--- src/rtl/meas_pkg.sv ---
// Shared encodings and constants for the frequency-meter gate controller.
package meas_pkg;

  typedef enum logic [2:0] {
    ST_IDLE,
    ST_ARM,
    ST_GATE,
    ST_LATCH,
    ST_HOLD
  } state_t;

  localparam int RANGE_MAX = 3;
  localparam int DECADE    = 10;

  // Terminal value of the decade stage: 10^range - 1 ticks per gate unit.
  function automatic logic [9:0] decade_last(input logic [1:0] range);
    int p;
    p = 1;
    for (int i = 0; i < RANGE_MAX; i++)
      if (i < int'(range)) p = p * DECADE;
    return 10'(p - 1);
  endfunction

endpackage

--- src/rtl/meas_gate_ctrl_if.sv ---
// Control/status bundle between the measurement sequencer and the gate controller.
interface meas_gate_ctrl_if #(parameter int GATE_W = 16);
  logic              start;
  logic              continuous;
  logic [GATE_W-1:0] gate_ticks;
  logic              cnt_ovf;
  logic              cnt_small;
  logic              cnt_clr;
  logic              gate_en;
  logic              cnt_latch;
  logic              busy;
  logic              done;
  logic              ovf_flag;
  logic [1:0]        range_sel;

  modport master (
    output start, continuous, gate_ticks, cnt_ovf, cnt_small,
    input  cnt_clr, gate_en, cnt_latch, busy, done, ovf_flag, range_sel
  );

  modport slave (
    input  start, continuous, gate_ticks, cnt_ovf, cnt_small,
    output cnt_clr, gate_en, cnt_latch, busy, done, ovf_flag, range_sel
  );
endinterface

--- src/rtl/meas_gate_ctrl_tick_prescaler.sv ---
// Restartable divide-by-TICK_DIV strobe; tick fires on the TICK_DIV-th cycle after restart.
module tick_prescaler #(
  parameter int TICK_DIV = 100000
) (
  input  logic clk_in,
  input  logic rst,
  input  logic restart,
  output logic tick
);
  localparam int              CW   = $clog2(TICK_DIV);
  localparam logic [CW-1:0]   LAST = CW'(TICK_DIV - 1);

  logic [CW-1:0] cnt;

  always_ff @(posedge clk_in or posedge rst) begin
    if (rst)                        cnt <= '0;
    else if (restart || cnt == '0)  cnt <= LAST;
    else                            cnt <= cnt - 1'b1;
  end

  assign tick = (cnt == '0) && !restart;
endmodule

--- src/rtl/meas_gate_ctrl.sv ---
// Frequency-meter gate sequencer: clear, timed gate, latch, hold-off.
// Define AUTO_RANGE_EN to step the gate decade from the overflow/small-count feedback.
module meas_gate_ctrl
  import meas_pkg::*;
#(
  parameter int TICK_DIV   = 100000,
  parameter int GATE_W     = 16,
  parameter int HOLD_TICKS = 2
) (
  input  logic            clk_in,
  input  logic            rst,
  meas_gate_ctrl_if.slave bus
);
  // state   | meaning
  // IDLE    | waiting for start
  // ARM     | counter clear, sample gate length, restart prescaler
  // GATE    | counter enabled for G * 10^range ticks
  // LATCH   | result latch strobe, range update
  // HOLD    | hold-off, done on last cycle

  localparam int HOLD_CYC = HOLD_TICKS * TICK_DIV;
  localparam int HW       = $clog2(HOLD_CYC);

  state_t            state;
  logic              tick;
  logic [GATE_W-1:0] gate_cnt;
  logic [9:0]        dec_cnt;
  logic [9:0]        dec_last;
  logic [HW-1:0]     hold_cnt;

  tick_prescaler #(.TICK_DIV(TICK_DIV)) u_prescaler (
    .clk_in  (clk_in),
    .rst     (rst),
    .restart (state == ST_ARM),
    .tick    (tick)
  );

  assign dec_last = decade_last(bus.range_sel);

  always_ff @(posedge clk_in or posedge rst) begin
    if (rst) begin
      state         <= ST_IDLE;
      bus.cnt_clr   <= 1'b0;
      bus.gate_en   <= 1'b0;
      bus.cnt_latch <= 1'b0;
      bus.busy      <= 1'b0;
      bus.done      <= 1'b0;
      bus.ovf_flag  <= 1'b0;
      bus.range_sel <= 2'd0;
      gate_cnt      <= '0;
      dec_cnt       <= '0;
      hold_cnt      <= '0;
    end else begin
      bus.cnt_clr   <= 1'b0;
      bus.cnt_latch <= 1'b0;
      bus.done      <= 1'b0;
      case (state)
        ST_IDLE: begin
          if (bus.start) begin
            state        <= ST_ARM;
            bus.cnt_clr  <= 1'b1;
            bus.busy     <= 1'b1;
            bus.ovf_flag <= 1'b0;
          end
        end
        ST_ARM: begin
          state       <= ST_GATE;
          bus.gate_en <= 1'b1;
          gate_cnt    <= (bus.gate_ticks == '0) ? '0 : bus.gate_ticks - 1'b1;
          dec_cnt     <= dec_last;
        end
        ST_GATE: begin
          if (bus.cnt_ovf) bus.ovf_flag <= 1'b1;
          // Decade stage counts ticks inside each gate unit; gate_cnt counts units.
          if (tick) begin
            if (dec_cnt != '0) begin
              dec_cnt <= dec_cnt - 1'b1;
            end else if (gate_cnt != '0) begin
              gate_cnt <= gate_cnt - 1'b1;
              dec_cnt  <= dec_last;
            end else begin
              state         <= ST_LATCH;
              bus.gate_en   <= 1'b0;
              bus.cnt_latch <= 1'b1;
            end
          end
        end
        ST_LATCH: begin
          state    <= ST_HOLD;
          hold_cnt <= HW'(HOLD_CYC - 1);
`ifdef AUTO_RANGE_EN
          if ((bus.cnt_ovf || bus.ovf_flag) && bus.range_sel != 2'd0)
            bus.range_sel <= bus.range_sel - 2'd1;
          else if (bus.cnt_small && bus.range_sel != 2'(RANGE_MAX))
            bus.range_sel <= bus.range_sel + 2'd1;
`else
          bus.range_sel <= 2'd0;
`endif
        end
        ST_HOLD: begin
          if (hold_cnt == HW'(1)) bus.done <= 1'b1;
          if (hold_cnt == '0) begin
            if (bus.continuous) begin
              state        <= ST_ARM;
              bus.cnt_clr  <= 1'b1;
              bus.ovf_flag <= 1'b0;
            end else begin
              state    <= ST_IDLE;
              bus.busy <= 1'b0;
            end
          end else begin
            hold_cnt <= hold_cnt - 1'b1;
          end
        end
        default: begin
          state    <= ST_IDLE;
          bus.busy <= 1'b0;
        end
      endcase
    end
  end
endmodule

--- src/flat_wrapper.sv ---
// flat-port wrapper written by rule: the top's interface ports become plain ports
module meas_gate_ctrl_flat import meas_pkg::*;
#(
  parameter int TICK_DIV   = 100000,
  parameter int GATE_W     = 16,
  parameter int HOLD_TICKS = 2
)
  (clk_in, rst, bus_start, bus_continuous, bus_gate_ticks, bus_cnt_ovf, bus_cnt_small, bus_cnt_clr, bus_gate_en, bus_cnt_latch, bus_busy, bus_done, bus_ovf_flag, bus_range_sel);
  meas_gate_ctrl_if #(.GATE_W(GATE_W)) bus_i ();
  input  logic clk_in;
  input  logic rst;
  input wire logic [$bits(bus_i.start)-1:0] bus_start;
  input wire logic [$bits(bus_i.continuous)-1:0] bus_continuous;
  input wire logic [$bits(bus_i.gate_ticks)-1:0] bus_gate_ticks;
  input wire logic [$bits(bus_i.cnt_ovf)-1:0] bus_cnt_ovf;
  input wire logic [$bits(bus_i.cnt_small)-1:0] bus_cnt_small;
  output wire logic [$bits(bus_i.cnt_clr)-1:0] bus_cnt_clr;
  output wire logic [$bits(bus_i.gate_en)-1:0] bus_gate_en;
  output wire logic [$bits(bus_i.cnt_latch)-1:0] bus_cnt_latch;
  output wire logic [$bits(bus_i.busy)-1:0] bus_busy;
  output wire logic [$bits(bus_i.done)-1:0] bus_done;
  output wire logic [$bits(bus_i.ovf_flag)-1:0] bus_ovf_flag;
  output wire logic [$bits(bus_i.range_sel)-1:0] bus_range_sel;
  assign bus_i.start = bus_start;
  assign bus_i.continuous = bus_continuous;
  assign bus_i.gate_ticks = bus_gate_ticks;
  assign bus_i.cnt_ovf = bus_cnt_ovf;
  assign bus_i.cnt_small = bus_cnt_small;
  assign bus_cnt_clr = bus_i.cnt_clr;
  assign bus_gate_en = bus_i.gate_en;
  assign bus_cnt_latch = bus_i.cnt_latch;
  assign bus_busy = bus_i.busy;
  assign bus_done = bus_i.done;
  assign bus_ovf_flag = bus_i.ovf_flag;
  assign bus_range_sel = bus_i.range_sel;
  meas_gate_ctrl #(.TICK_DIV(TICK_DIV), .GATE_W(GATE_W), .HOLD_TICKS(HOLD_TICKS)) u_core (.clk_in(clk_in), .rst(rst), .bus(bus_i));
endmodule
--- config.mk ---
export PLATFORM = asap7
export DESIGN_NAME = meas_gate_ctrl_flat
export DESIGN_NICKNAME = d
export VERILOG_FILES = /design/src/rtl/meas_pkg.sv /design/src/rtl/meas_gate_ctrl_if.sv /design/src/rtl/meas_gate_ctrl_tick_prescaler.sv /design/src/rtl/meas_gate_ctrl.sv /design/src/flat_wrapper.sv
export SDC_FILE = /design/constraint.sdc
export NUM_CORES = 1
export LEC_CHECK = 0
export ABC_AREA = 1
export BUFFER_PORTS_ARGS = -buffer_cell BUFx3_ASAP7_75t_R
export CAP_MARGIN = 10
export CORE_UTILIZATION = 45
export CORNER = WC
export CTS_CLUSTER_SIZE = 14
export DETAILED_ROUTE_END_ITERATION = 10
export GPL_ROUTABILITY_DRIVEN = 0
export PLACE_DENSITY = 0.74
export SETUP_SLACK_MARGIN = 10.0
export SLEW_MARGIN = 20
export SYNTH_ARGS = -nofsm -noshare
export SYNTH_HDL_FRONTEND = slang
export SYNTH_SLANG_ARGS = --single-unit
--- constraint.sdc ---
# times in ps, capacitances in fF
create_clock -name clk_in -period 670 [get_ports clk_in]
set_input_delay 67 -clock clk_in [delete_from_list [all_inputs] [get_ports clk_in]]
set_output_delay 67 -clock clk_in [all_outputs]
set_load 1 [all_outputs]
* Yosys cells after proc, flatten, opt, wreduce, memory -nomap -nowiden
Index checks and enable logic that the tools add are counted.
** Operators by class
- $mul :: 0
- Equality and inequality tests :: 16
- Mux-type cells :: 42
- Add/subtract/negate cells :: 5
- Reduce and logical (&&, ||, !) cells :: 20
- Magnitude comparators :: 0
- Shift-type cells :: 0
- Div/mod/pow operators :: 0
- Bitwise operators :: 1
** Operator list (number)
- 16-bit two-way mux :: 4
- 18-bit case mux with 2 select lines :: 1
- 16-bit case mux with 2 select lines :: 1
- 16-bit by 1-bit subtractor with 16-bit output (second input constant) :: 2
- 10-bit two-way mux :: 3
- 1-bit two-way mux :: 20
- 10-bit case mux with 2 select lines :: 1
- 18-bit by 1-bit == test with 1-bit output (second input constant) :: 1
- 18-bit logical NOT :: 1
- 18-bit two-way mux :: 1
- 18-bit by 1-bit subtractor with 18-bit output (second input constant) :: 1
- 17-bit logical NOT :: 1
- 17-bit two-way mux :: 1
- 17-bit by 1-bit subtractor with 17-bit output (second input constant) :: 1
- 16-bit logical NOT :: 1
- 16-bit nonzero test :: 1
- 3-bit two-way mux :: 5
- 3-bit case mux with 5 select lines :: 1
- 2-bit inequality test (second input constant) :: 7
- 4-bit AND reduction :: 3
- 5-bit AND reduction :: 2
- 10-bit nonzero test :: 1
- 10-bit by 1-bit subtractor with 10-bit output (second input constant) :: 1
- 3-bit by 2-bit == test with 1-bit output (second input constant) :: 2
- other kinds (16) :: 21
** Storage, ports and cells
- Logic and storage cells :: 95
- Bits in latches :: 0
- Input bits :: 22
- Memory bits (writable) :: 0
- Flip-flop bits (word level) :: 70
- Output and inout port bits :: 8
- Memories :: 0
- Bits in read-only memories :: 0

* Logic depth before layout (Yosys ltp)
Gate-level depths: netlist (run 1).
- Depth in word-level cells :: 5
- Gate-level depth with buffers :: 10
- Gate-level depth less buffers :: 10

* Hierarchy
Synthesis (run 1) repeated with hierarchy kept, for this count alone.
** Unflattened totals
- Cells, all modules :: 518
- Area total of the unflattened synthesis :: 71.486 um^2
** By module, submodules not included
- meas_gate_ctrl :: times used 1, sequential area each 20.091 um^2, cells each 428, area an instance 57.693 um^2
- tick_prescaler :: times used 1, sequential area each 6.444 um^2, cells each 90, area an instance 13.793 um^2

* Least setup slack after synthesis (run 1)
No wires, ideal clock.
- Path kind :: flip-flop to flip-flop
- From :: register u_core.hold_cnt[1]
- To :: register u_core.hold_cnt[3]
- Arrival :: 458.8 ps
- Stages on the path, launching flop included :: 11
- Clock period less this slack :: 495.1 ps
- Data required time :: 633.7 ps
- Slack :: 174.9 ps
- Cell sequence :: DFFASRHQNx1 -> NAND2x2 -> NOR2x2 -> NAND2x2 -> NOR2x2 -> AOI21x1 -> NOR2x2 -> INVx2 -> BUFx6f -> OAI21x1 -> NAND2x1
** On the way
- Longest elaborated chain between the ends :: 3
- Elaborated cells between the ends (all ways) :: 6
** RTL lines
- from (decl) :: RTL line meas_gate_ctrl.sv:29 : logic [HW-1:0] hold_cnt;
- from (signal assigned) :: RTL line meas_gate_ctrl.sv:90 : hold_cnt <= HW'(HOLD_CYC - 1);
- from (signal assigned) :: RTL line meas_gate_ctrl.sv:112 : hold_cnt <= hold_cnt - 1'b1;
- 18-bit by 1-bit subtractor with 18-bit output or 18-bit logical NOT (tied branches) :: RTL line meas_gate_ctrl.sv:112, meas_gate_ctrl.sv:102
- 18-bit two-way mux or 2-bit inequality test (tied branches)
- 18-bit case mux with 2 select lines or 2-bit AND reduction (tied branches)
Parallel ways exist; a longest one is shown, timed or not. The select of a mux whose other input is x is not followed.
A chain may end at the register's enable or synchronous reset.

* Worst setup path after layout (run 1)
- From :: register u_core.u_prescaler.cnt[0]
- To :: register u_core.gate_cnt[8]
** On the way
- Longest elaborated chain between the ends :: 4
** RTL lines
- from (decl) :: RTL line meas_gate_ctrl_tick_prescaler.sv:13 : logic [CW-1:0] cnt;
- from (signal assigned) :: RTL line meas_gate_ctrl_tick_prescaler.sv:18 : else cnt <= cnt - 1'b1;
- 17-bit logical NOT :: RTL line meas_gate_ctrl_tick_prescaler.sv:21 : assign tick = (cnt == '0) && !restart;
- 1-bit logical AND :: RTL line meas_gate_ctrl_tick_prescaler.sv:21
- 2-bit by 1-bit inequality test with 1-bit output (no source line)
- 4-bit AND reduction (no source line)
- to (signal assigned) :: RTL line meas_gate_ctrl.sv:69 : gate_cnt <= (bus.gate_ticks == '0) ? '0 : bus.gate_ticks - 1'b1;
- to (signal assigned) :: RTL line meas_gate_ctrl.sv:79 : gate_cnt <= gate_cnt - 1'b1;
- to (decl) :: RTL line meas_gate_ctrl.sv:26 : logic [GATE_W-1:0] gate_cnt;
Every way passes these cells.

==> results.toml, run 1 <==
[die]
core_um2 = 158
start_util_pct = 46.2
die-area_um2 = 217
dieHeight_um = 14.7
die_w_um = 14.7
floorplan.rows = 46
io_pins = 30

[timing]
holdWs_ps = 14.4
finClkSkew_ps = 5.84
fin_crit_ps = 538
fin_tns_setup_ps = 0
setup_viol = 0
hold_viol = 0
max_slew_margin_pct = 32.5
fin_crit_sh_pct = 80.3
finalMaxSlewViolations = 0
fmax_mhz = 1860
tightest_slew_ps = 216
rsz0062_at_grt = "false"

[setup_path]
rrSetupSlack_ps = 132
critical_path_class = "reg -> reg"
critPathMostFrequentCell = "OAI21x1"
critical_path_required_ps = 731
max_stage_delay_ps = 120
path_buf_inv = 1
crit_path_end_kind = "flip-flop"
slowest_stage = "DFFASRHQNx1"
arrival_ps = 599
path_max_fanout = 15
crit_family = "simple AND/OR/NAND/NOR gates"
critPathLaunchType = "flip-flop"
cp_cell_sequence = "NAND2x2 > NOR2x2 > NAND3x1 > NOR3x1 > OAI21x1 > BUFx2 > OAI21x1 > OAI21x1"

[finish]
syn_to_final_growth_pct = 13.3
final_cell_mix = "INVx1 (80), NOR2x1 (80), DFFASRHQNx1 (70), TIEHIx1 (70), NAND2x1 (56)"
layout-drive-gt1-share_pct = 20.8
utilization_pct = 52.4
diodes = 0
fin_nets = 686

[global_route]
grt_max_degree = 52
overflow = 0
grt_use_m2_pct = 16.5
top_usage_layer = "M2"
globalRoutem3Util_pct = 15.3
first_global_vias = 4665
grt_first_pass_wirelength_um = 2080
use_m4_pct = 2.06
track_usage_pct = 7.30

[synth]
synth_cells = 560
syn-cell-area_um2 = 72.9
synth_top_cell_by_area = "DFFASRHQNx1"
synth.distinct_cells = 30
synth_top_cell_area_share_pct = 36.4
synth_area_leaders = "DFFASRHQNx1 (36%), NOR2x1 (9.6%), OAI21x1 (8.5%), AOI21x1 (7.0%), NAND2x1 (6.7%)"
synth-seq-cells = 70
avgSynthCellArea_um2 = 0.130
yosys_warnings = 1
ys_seq_area_share_pct = 36.4

[route]
dr.pass1.iters = 4
drcViolationCount = 0
dr_total_vias = 4814
viasPerCell = 6.33
drt_iter0_drc = 127
wire_per_inst_um = 1.60
wl_um = 1220
ant_nets = 0

[cts]
cts.repair.resized = 0
cts_setup_buffers = 0
ctsHtreeMaxLevel = 3
path_clk_slew_ps = 37
cts_hold_buf = 1
cts_sinks = 70
tritoncts = "built"
clkLatencyLatePin_ps = 93
ctsRootBufferMaster = "BUFx4"
clock_path_buffers = 2
cts_buffers = 9

[power]
switching_share_pct = 48.2
p_comb_share_pct = 56.6
power_switching_w = 0.000264
p_int_w = 0.000283
clkPwrFrac_pct = 12.0
ir_worst_vdd_v = 0.00177
sequentialPowerShare_pct = 31.4
power_w = 0.000548
powerDensity_mw_per_mm2 = 6640
power_leakage_nw = 767

[placement]
hpwl_um = 916
numPortBuffers = 26

[run]
maxCapViolCount = 0

[min_path]
min_path_type = "in -> reg"

[status]
outcome = "finished, final reports clean"
## sequential cells by signal, summed over array words and instances (netlist names)
| register | flops |
|---|---|
| u_core.bus.busy | 1 |
| u_core.u_prescaler.cnt | 17 |
| u_core.hold_cnt | 18 |
| u_core.bus.done | 1 |
| u_core.dec_cnt | 10 |
| u_core.bus.ovf_flag | 1 |
| u_core.bus.cnt_clr | 1 |
| u_core.state | 3 |
| u_core.bus.gate_en | 1 |
| u_core.bus.cnt_latch | 1 |
| u_core.gate_cnt | 16 |
## metal layers
| metal | up-vias | wire (um) |
|---|---|---|
| M7 | - | 0 |
| M6 | 0 | 0 |
| M5 | 0 | 21 |
| M4 | 24 | 92 |
| M3 | 184 | 630 |
| M2 | 2689 | 473 |
| M1 | 1917 | - |
## through the flow
step	setup WS [ps]	cells	instance area [um2]
2_1_floorplan	175	630	75.9
3_3_place_gp	145	739	80.1
3_5_place_dp	139	739	80.1
4_1_cts	132	756	81.8
5_1_grt	107	761	82.6
6_report	132	761	82.6
## layout make-up
class | instances | area (um2)
Multi-Input combinational cell | 383 | 40.8
Fill cell | 808 | 75.0
Sequential cell | 70 | 26.5
Inverter | 87 | 3.94
Clock buffer | 10 | 1.12
Tie cell | 72 | 3.15
Tap cell | 92 | 2.68
Clock inverter | 6 | 0.539
Timing Repair Buffer | 41 | 3.79
## final timing paths
| check | to | from | cells after the start |
|---|---|---|---|
| worst max register to register | u_core.gate_cnt[8]$_DFFE_PP0P_ | u_core.u_prescaler.cnt[0]$_DFF_PP0_ | 8 |
| max in group asynchronous | u_core.u_prescaler.cnt[15]$_DFF_PP0_ | rst | 6 |
| worst max-delay path | u_core.gate_cnt[8]$_DFFE_PP0P_ | u_core.u_prescaler.cnt[0]$_DFF_PP0_ | 8 |
| worst min-delay path | u_core.gate_cnt[0]$_DFFE_PP0P_ | bus_gate_ticks[0] | 4 |
| worst min register to register | u_core.hold_cnt[11]$_DFFE_PP0P_ | u_core.hold_cnt[11]$_DFFE_PP0P_ | 1 |
| min in group asynchronous | u_core.dec_cnt[5]$_DFFE_PP0P_ | rst | 4 |
## power groups by stage
stage | sequential, W | clock [W] | combinational (W)
after global routing | 0.000175 | 0.0000697 | 0.000329
after global placement | 0.000173 | 0 | 0.000304
after CTS | 0.000172 | 0.0000669 | 0.000311
after detailed placement | 0.000175 | 0 | 0.000310
after floorplan | 0.000171 | 0 | 0.000284
final | 0.000172 | 0.0000657 | 0.000310
## worst min-delay path: cells and delay by family
family / cells / cell delay, ps
buffers and inverters: 2 / 36
AO/OA/AOI/OAI: 2 / 30
## cells by family after synthesis
family / after synthesis / synth area share, %
XOR/XNOR: 20 / 4.40
other: 2 / 0.120
AND/OR/NAND/NOR: 216 / 28.5
flip-flops: 70 / 36.4
buffers and inverters: 105 / 7.48
AO/OA/AOI/OAI: 147 / 23.1
## cell usage after synthesis, drive strengths merged
cell       instances
INV               87
NOR2              86
DFFASRHQN         70
NAND2             64
OAI21             53
AOI21             44
AND2              21
AO21              21
BUF               18
OA21              18
XOR2              16
OR3               15
AND3              12
AOI211             9
NAND3              9
NOR3               5
XNOR2              4
OR2                2
AND4               1
AND5               1
AO32               1
AOI22              1
TIEHI              1
TIELO              1
Note: power is estimated with default switching activity, not from simulation.
==> run 2, diff against run 1 <==
PLACE_DENSITY = 0.76   (was 0.74)
clock period = 440 ps   (was 670 ps; I/O delays follow)
==> run 2 against run 1 <==
Net effect:
- via count increased by 10%
- first-iteration DRC count is 21% lower
- sequential power increased by 45%
- combinational power up 94%
- utilization rose by 5.8 points
- worst hold slack got worse by 8.9 ps
- critical path depth grew 1
- setup slack got worse by 130 ps
- largest cell class unchanged
- global-route usage grew 0.76 points
- non-clock buffer count rose by 96
- register-to-register slack got worse by 130 ps
- die area stayed put
==> results.toml, run 2 (synthesis gave the netlist of run 1 again) <==
[timing]
setup_viol = 0
fmax_mhz = 2310
max_slew_margin_pct = 34.3
tightest_slew_ps = 210
fin_crit_sh_pct = 98.6
hold_viol = 0
finClkSkew_ps = 7.35
fin_crit_ps = 434
layout_setup_ws_ps = 6.32
rsz0062_at_grt = "true"
holdWs_ps = 5.52
finalMaxSlewViolations = 0

[die]
die-area_um2 = 217
dieHeight_um = 14.7
start_util_pct = 46.2
floorplan.rows = 46
core_um2 = 158
io_pins = 30
die_w_um = 14.7

[route]
viasPerCell = 6.17
ant_nets = 0
wl_um = 1350
highest_layer = "M5"
wl_m4_um = 100
drcViolationCount = 0
dr_total_vias = 5303
drt_iter0_drc = 100
wire_per_inst_um = 1.57
m3_length_um = 730
dr.pass1.iters = 3
wl_m2_um = 490

[setup_path]
crit_path_end_kind = "flip-flop"
cp_cell_sequence = "NAND2x1 > NOR2x1 > NAND3x2 > NOR3x1 > OAI21x1 > BUFx6f > NOR2x2 > BUFx3 > AOI21x1"
arrival_ps = 499
path_buf_inv = 2
critical_path_class = "reg -> reg"
max_stage_delay_ps = 102
critical_path_required_ps = 505
path_max_fanout = 3
critPathLaunchType = "flip-flop"
crit_family = "simple AND/OR/NAND/NOR gates"
slowest_stage = "DFFASRHQNx1"

[finish]
utilization_pct = 58.2
largest_reg_flops = 18
final_cell_mix = "BUFx2 (90), INVx1 (78), NOR2x1 (75)"
diodes = 0
fin_cells = 860
layout-drive-gt1-share_pct = 32.8
syn_to_final_growth_pct = 25.8
fin_nets = 785
largest_register = "u_core.hold_cnt"
fillerInstances = 756
top_regs = "u_core.hold_cnt: 18 flops, u_core.u_prescaler.cnt: 17 flops, u_core.gate_cnt: 16 flops"
final_common_cell = "BUFx2"

[cts]
tritoncts = "built"
clock_path_buffers = 2
path_clk_slew_ps = 40
cts_buffers = 9
ctsRootBufferMaster = "BUFx4"
clkLatencyLatePin_ps = 95
cts_sinks = 70
ctsHtreeMaxLevel = 3

[min_path]
min_path_type = "in -> reg"

[placement]
numPortBuffers = 26
hpwl_um = 973
preCtsSetupSlack_ps = -13.3
dp_cells = 798

[power]
ir_worst_vdd_v = 0.00333
power_leakage_nw = 948
powerDensity_mw_per_mm2 = 10300
power_w = 0.000948

[global_route]
track_usage_pct = 8.06
first_global_vias = 5127
grt_max_degree = 46
grt_first_pass_wirelength_um = 2290
overflow = 0

[status]
outcome = "finished, final reports clean"

[run]
maxCapViolCount = 0
## run 2: worst paths after layout
| kind | from | to | slack (ps) | cells after the start |
|---|---|---|---|---|
| worst max-delay path | u_core.u_prescaler.cnt[6]$_DFF_PP0_ | u_core.gate_cnt[13]$_DFFE_PP0P_ | 6 | 9 |
| worst min-delay path | bus_continuous | u_core.bus.cnt_clr$_DFF_PP0_ | 6 | 3 |
| worst max register to register | u_core.u_prescaler.cnt[6]$_DFF_PP0_ | u_core.gate_cnt[13]$_DFFE_PP0P_ | 6 | 9 |
| worst min register to register | u_core.hold_cnt[11]$_DFFE_PP0P_ | u_core.hold_cnt[11]$_DFFE_PP0P_ | 83 | 1 |
| max in group asynchronous | rst | u_core.dec_cnt[5]$_DFFE_PP0P_ | 283 | 4 |
| min in group asynchronous | rst | u_core.state[0]$_DFFE_PP0P_ | 21 | 3 |
## run 2: layer usage
metal / vias up / track usage (%)
M2: 2915 / 17.5
M6: 0 / 0
M4: 30 / 1.76
M7: - / 0
M3: 245 / 17.7
M1: 2113 / -
M5: 0 / 2.03
## run 2: power breakdown
part           switching [W]  internal (W)   total, W
Sequential         0.0000390      0.000210   0.000249
Clock              0.0000621     0.0000369  0.0000990
Combinational       0.000341      0.000258   0.000600
## run 2: per-stage QoR
| step | TNS [ps] | area, um2 |
|---|---|---|
| after floorplan | -1290 | 76.8 |
| after global placement | -73.1 | 85.3 |
| after detailed placement | -269 | 85.3 |
| after CTS | 0 | 89.8 |
| after global routing | -37.6 | 91.7 |
| final | 0 | 91.7 |
## run 2: area by class of cell
type                    instances  area, um2  area share (%)
well taps                      92       2.68            2.93
clock buffers                   9      0.919            1.00
clock inverters                 7      0.904           0.986
inverters                      87       4.07            4.44
flip-flops and latches         70       26.5            28.9
repair inverters                2      0.146           0.159
repair buffers                137       11.4            12.4
tie cells                      72       3.15            3.44
multi-input cells             384       41.9            45.7
## run 2: repair_timing
item,in CTS,in global routing
gates cloned,3,1
hold buffers,6,0
setup buffers,19,17
pin swaps,14,26
setup endpoints to repair,28,43
gates resized for setup,17,19
endpoints found under the hold margin,48,0
## run 2: worst min-delay path, cell delays in order
cell    delay [ps]
BUFx3           24
AO32x1          34
BUFx2           27
==> run 3, diff against run 2 <==
BUFFER_PORTS_ARGS = not set   (was -buffer_cell BUFx3_ASAP7_75t_R)
DONT_BUFFER_PORTS = 1   (was not set)
PLACE_DENSITY = 0.74   (was 0.76)
SKIP_LAST_GASP = 1   (was not set)
==> run 3 against run 2 <==
Net effect:
- wire length rose by 2.3%
- final cell count rose by 0.35%
- combinational power increased by 0.7%
- clock skew shrank 0.13 ps
- non-clock buffer count rose by 4
- utilization barely moved
- sequential share of layout area about the same
- maximum frequency fell by 0.80%
- clock-buffer cell count is 1 higher
- design area about the same
- largest cell class unchanged
- register-to-register slack worse by 3 ps
==> results.toml, run 3 (synthesis gave the netlist of run 1 again) <==
[timing]
hold_viol = 0
fin_crit_ps = 437
fin_crit_sh_pct = 99.4
max_slew_margin_pct = 34.2
tightest_slew_ps = 211
rsz0062_at_grt = "true"
layout_setup_ws_ps = 2.85
finClkSkew_ps = 7.22
setup_viol = 0
finalMaxSlewViolations = 0
fmax_mhz = 2290

[route]
wire_per_inst_um = 1.60
wl_m2_um = 499
m3_length_um = 740
viasPerCell = 6.09
dr_total_vias = 5257
drcViolationCount = 0
wl_um = 1380
dr.pass1.iters = 4
highest_layer = "M5"
drt_iter0_drc = 118
wl_m4_um = 116
ant_nets = 0

[cts]
ctsRootBufferMaster = "BUFx4"
clkLatencyLatePin_ps = 96
tritoncts = "built"
ctsHtreeMaxLevel = 3
cts_buffers = 9
cts_sinks = 70
clock_path_buffers = 2
path_clk_slew_ps = 38

[status]
outcome = "finished, final reports clean"

[die]
die_w_um = 14.7
start_util_pct = 46.2
dieHeight_um = 14.7
io_pins = 30
core_um2 = 158
die-area_um2 = 217
floorplan.rows = 46

[power]
ir_worst_vdd_v = 0.00364
power_w = 0.000954
power_leakage_nw = 937
powerDensity_mw_per_mm2 = 10400

[global_route]
track_usage_pct = 8.12
grt_first_pass_wirelength_um = 2260
grt_max_degree = 40
first_global_vias = 5123
overflow = 0

[setup_path]
crit_path_end_kind = "flip-flop"
critPathLaunchType = "flip-flop"
critical_path_required_ps = 509
critical_path_class = "reg -> reg"
rrSetupSlack_ps = 3
path_max_fanout = 5
arrival_ps = 506

[finish]
utilization_pct = 58.1
largest_reg_flops = 18
top_regs = "u_core.hold_cnt: 18 flops, u_core.u_prescaler.cnt: 17 flops, u_core.gate_cnt: 16 flops"
final_common_cell = "BUFx2"
layout-drive-gt1-share_pct = 33.1
fin_nets = 788
final_cell_mix = "BUFx2 (121), INVx1 (79), NOR2x1 (76)"
syn_to_final_growth_pct = 25.7
fillerInstances = 771
diodes = 0
largest_register = "u_core.hold_cnt"

[placement]
hpwl_um = 960
preCtsSetupSlack_ps = -8.75
numPortBuffers = 0

[run]
maxCapViolCount = 0

[min_path]
min_path_type = "in -> reg"
## run 3: cell types whose count changed in the layout (fill, tap and decap cells not counted), sizes merged
cell,previous run,this run
CKINVDC,1,0
NAND2,65,64
BUF,146,151
## run 3: critical path: stages (launching register included)
cell and delay [ps]:
DFFASRHQNx1 104, NAND2x1 43, NOR2x2 28, NAND2x2 32, NOR2x2 27, AOI21x1 35, NOR2x2 43, BUFx3 38
AO21x1 39, NAND2x1 19
## run 3: area by class of cell
| class | count | area, um2 | area share (%) |
|---|---|---|---|
| Clock inverter | 6 | 0.539 | 0.589 |
| Tap cell | 92 | 2.68 | 2.93 |
| Multi-Input combinational cell | 383 | 42.0 | 45.9 |
| Inverter | 87 | 4.07 | 4.44 |
| Timing Repair Buffer | 141 | 11.4 | 12.4 |
| Timing Repair inverter | 2 | 0.146 | 0.159 |
| Clock buffer | 10 | 1.12 | 1.23 |
| Sequential cell | 70 | 26.5 | 29.0 |
| Tie cell | 72 | 3.15 | 3.44 |
## run 3: layer usage
metal | global-route usage (%) | up-vias
M7 | 0 | -
M1 | - | 2116
M4 | 2.58 | 23
M2 | 17.3 | 2889
M3 | 17.7 | 229
M5 | 1.72 | 0
M6 | 0 | 0
## run 3: path summary, 6_finish.rpt
| check | startpoint | end | depth (start not counted) |
|---|---|---|---|
| setup / recovery | u_core.hold_cnt[2]$_DFFE_PP0P_ | u_core.hold_cnt[5]$_DFFE_PP0P_ | 9 |
| hold / removal | bus_continuous | u_core.bus.cnt_clr$_DFF_PP0_ | 3 |
| setup reg to reg | u_core.hold_cnt[2]$_DFFE_PP0P_ | u_core.hold_cnt[5]$_DFFE_PP0P_ | 9 |
| hold reg to reg | u_core.hold_cnt[11]$_DFFE_PP0P_ | u_core.hold_cnt[11]$_DFFE_PP0P_ | 1 |
| max in group asynchronous | rst | u_core.u_prescaler.cnt[9]$_DFF_PP0_ | 4 |
| min in group asynchronous | rst | u_core.hold_cnt[9]$_DFFE_PP0P_ | 4 |
## run 3: through the flow
stage | cells | cell area (um2) | TNS (ps) | hold slack (ps)
after floorplan | 630 | 76.8 | -1290 | 52.1
after global placement | 780 | 83.6 | -19.6 | 53.7
after detailed placement | 780 | 83.6 | -58.7 | 54.6
after CTS | 838 | 88.9 | 0 | 0.751
after global routing | 863 | 91.6 | -111 | 0.0438
final | 863 | 91.6 | 0 | 7.75
## run 3: power breakdown
part | switching (W) | leakage (nW) | internal (W) | total, W
combinational | 0.000344 | 743 | 0.000259 | 0.000604
sequential | 0.0000385 | 167 | 0.000210 | 0.000249
clock | 0.0000597 | 27.9 | 0.0000421 | 0.000102
## run 3: timing repair
item                       in CTS  in global routing
hold endpoints to repair       51                  3
setup endpoints to repair      29                 44
gates cloned                    1                  2
resized for setup              11                 22
pin swaps                      11                 25
setup buffers                  15                 20
hold buffers                   26                  3
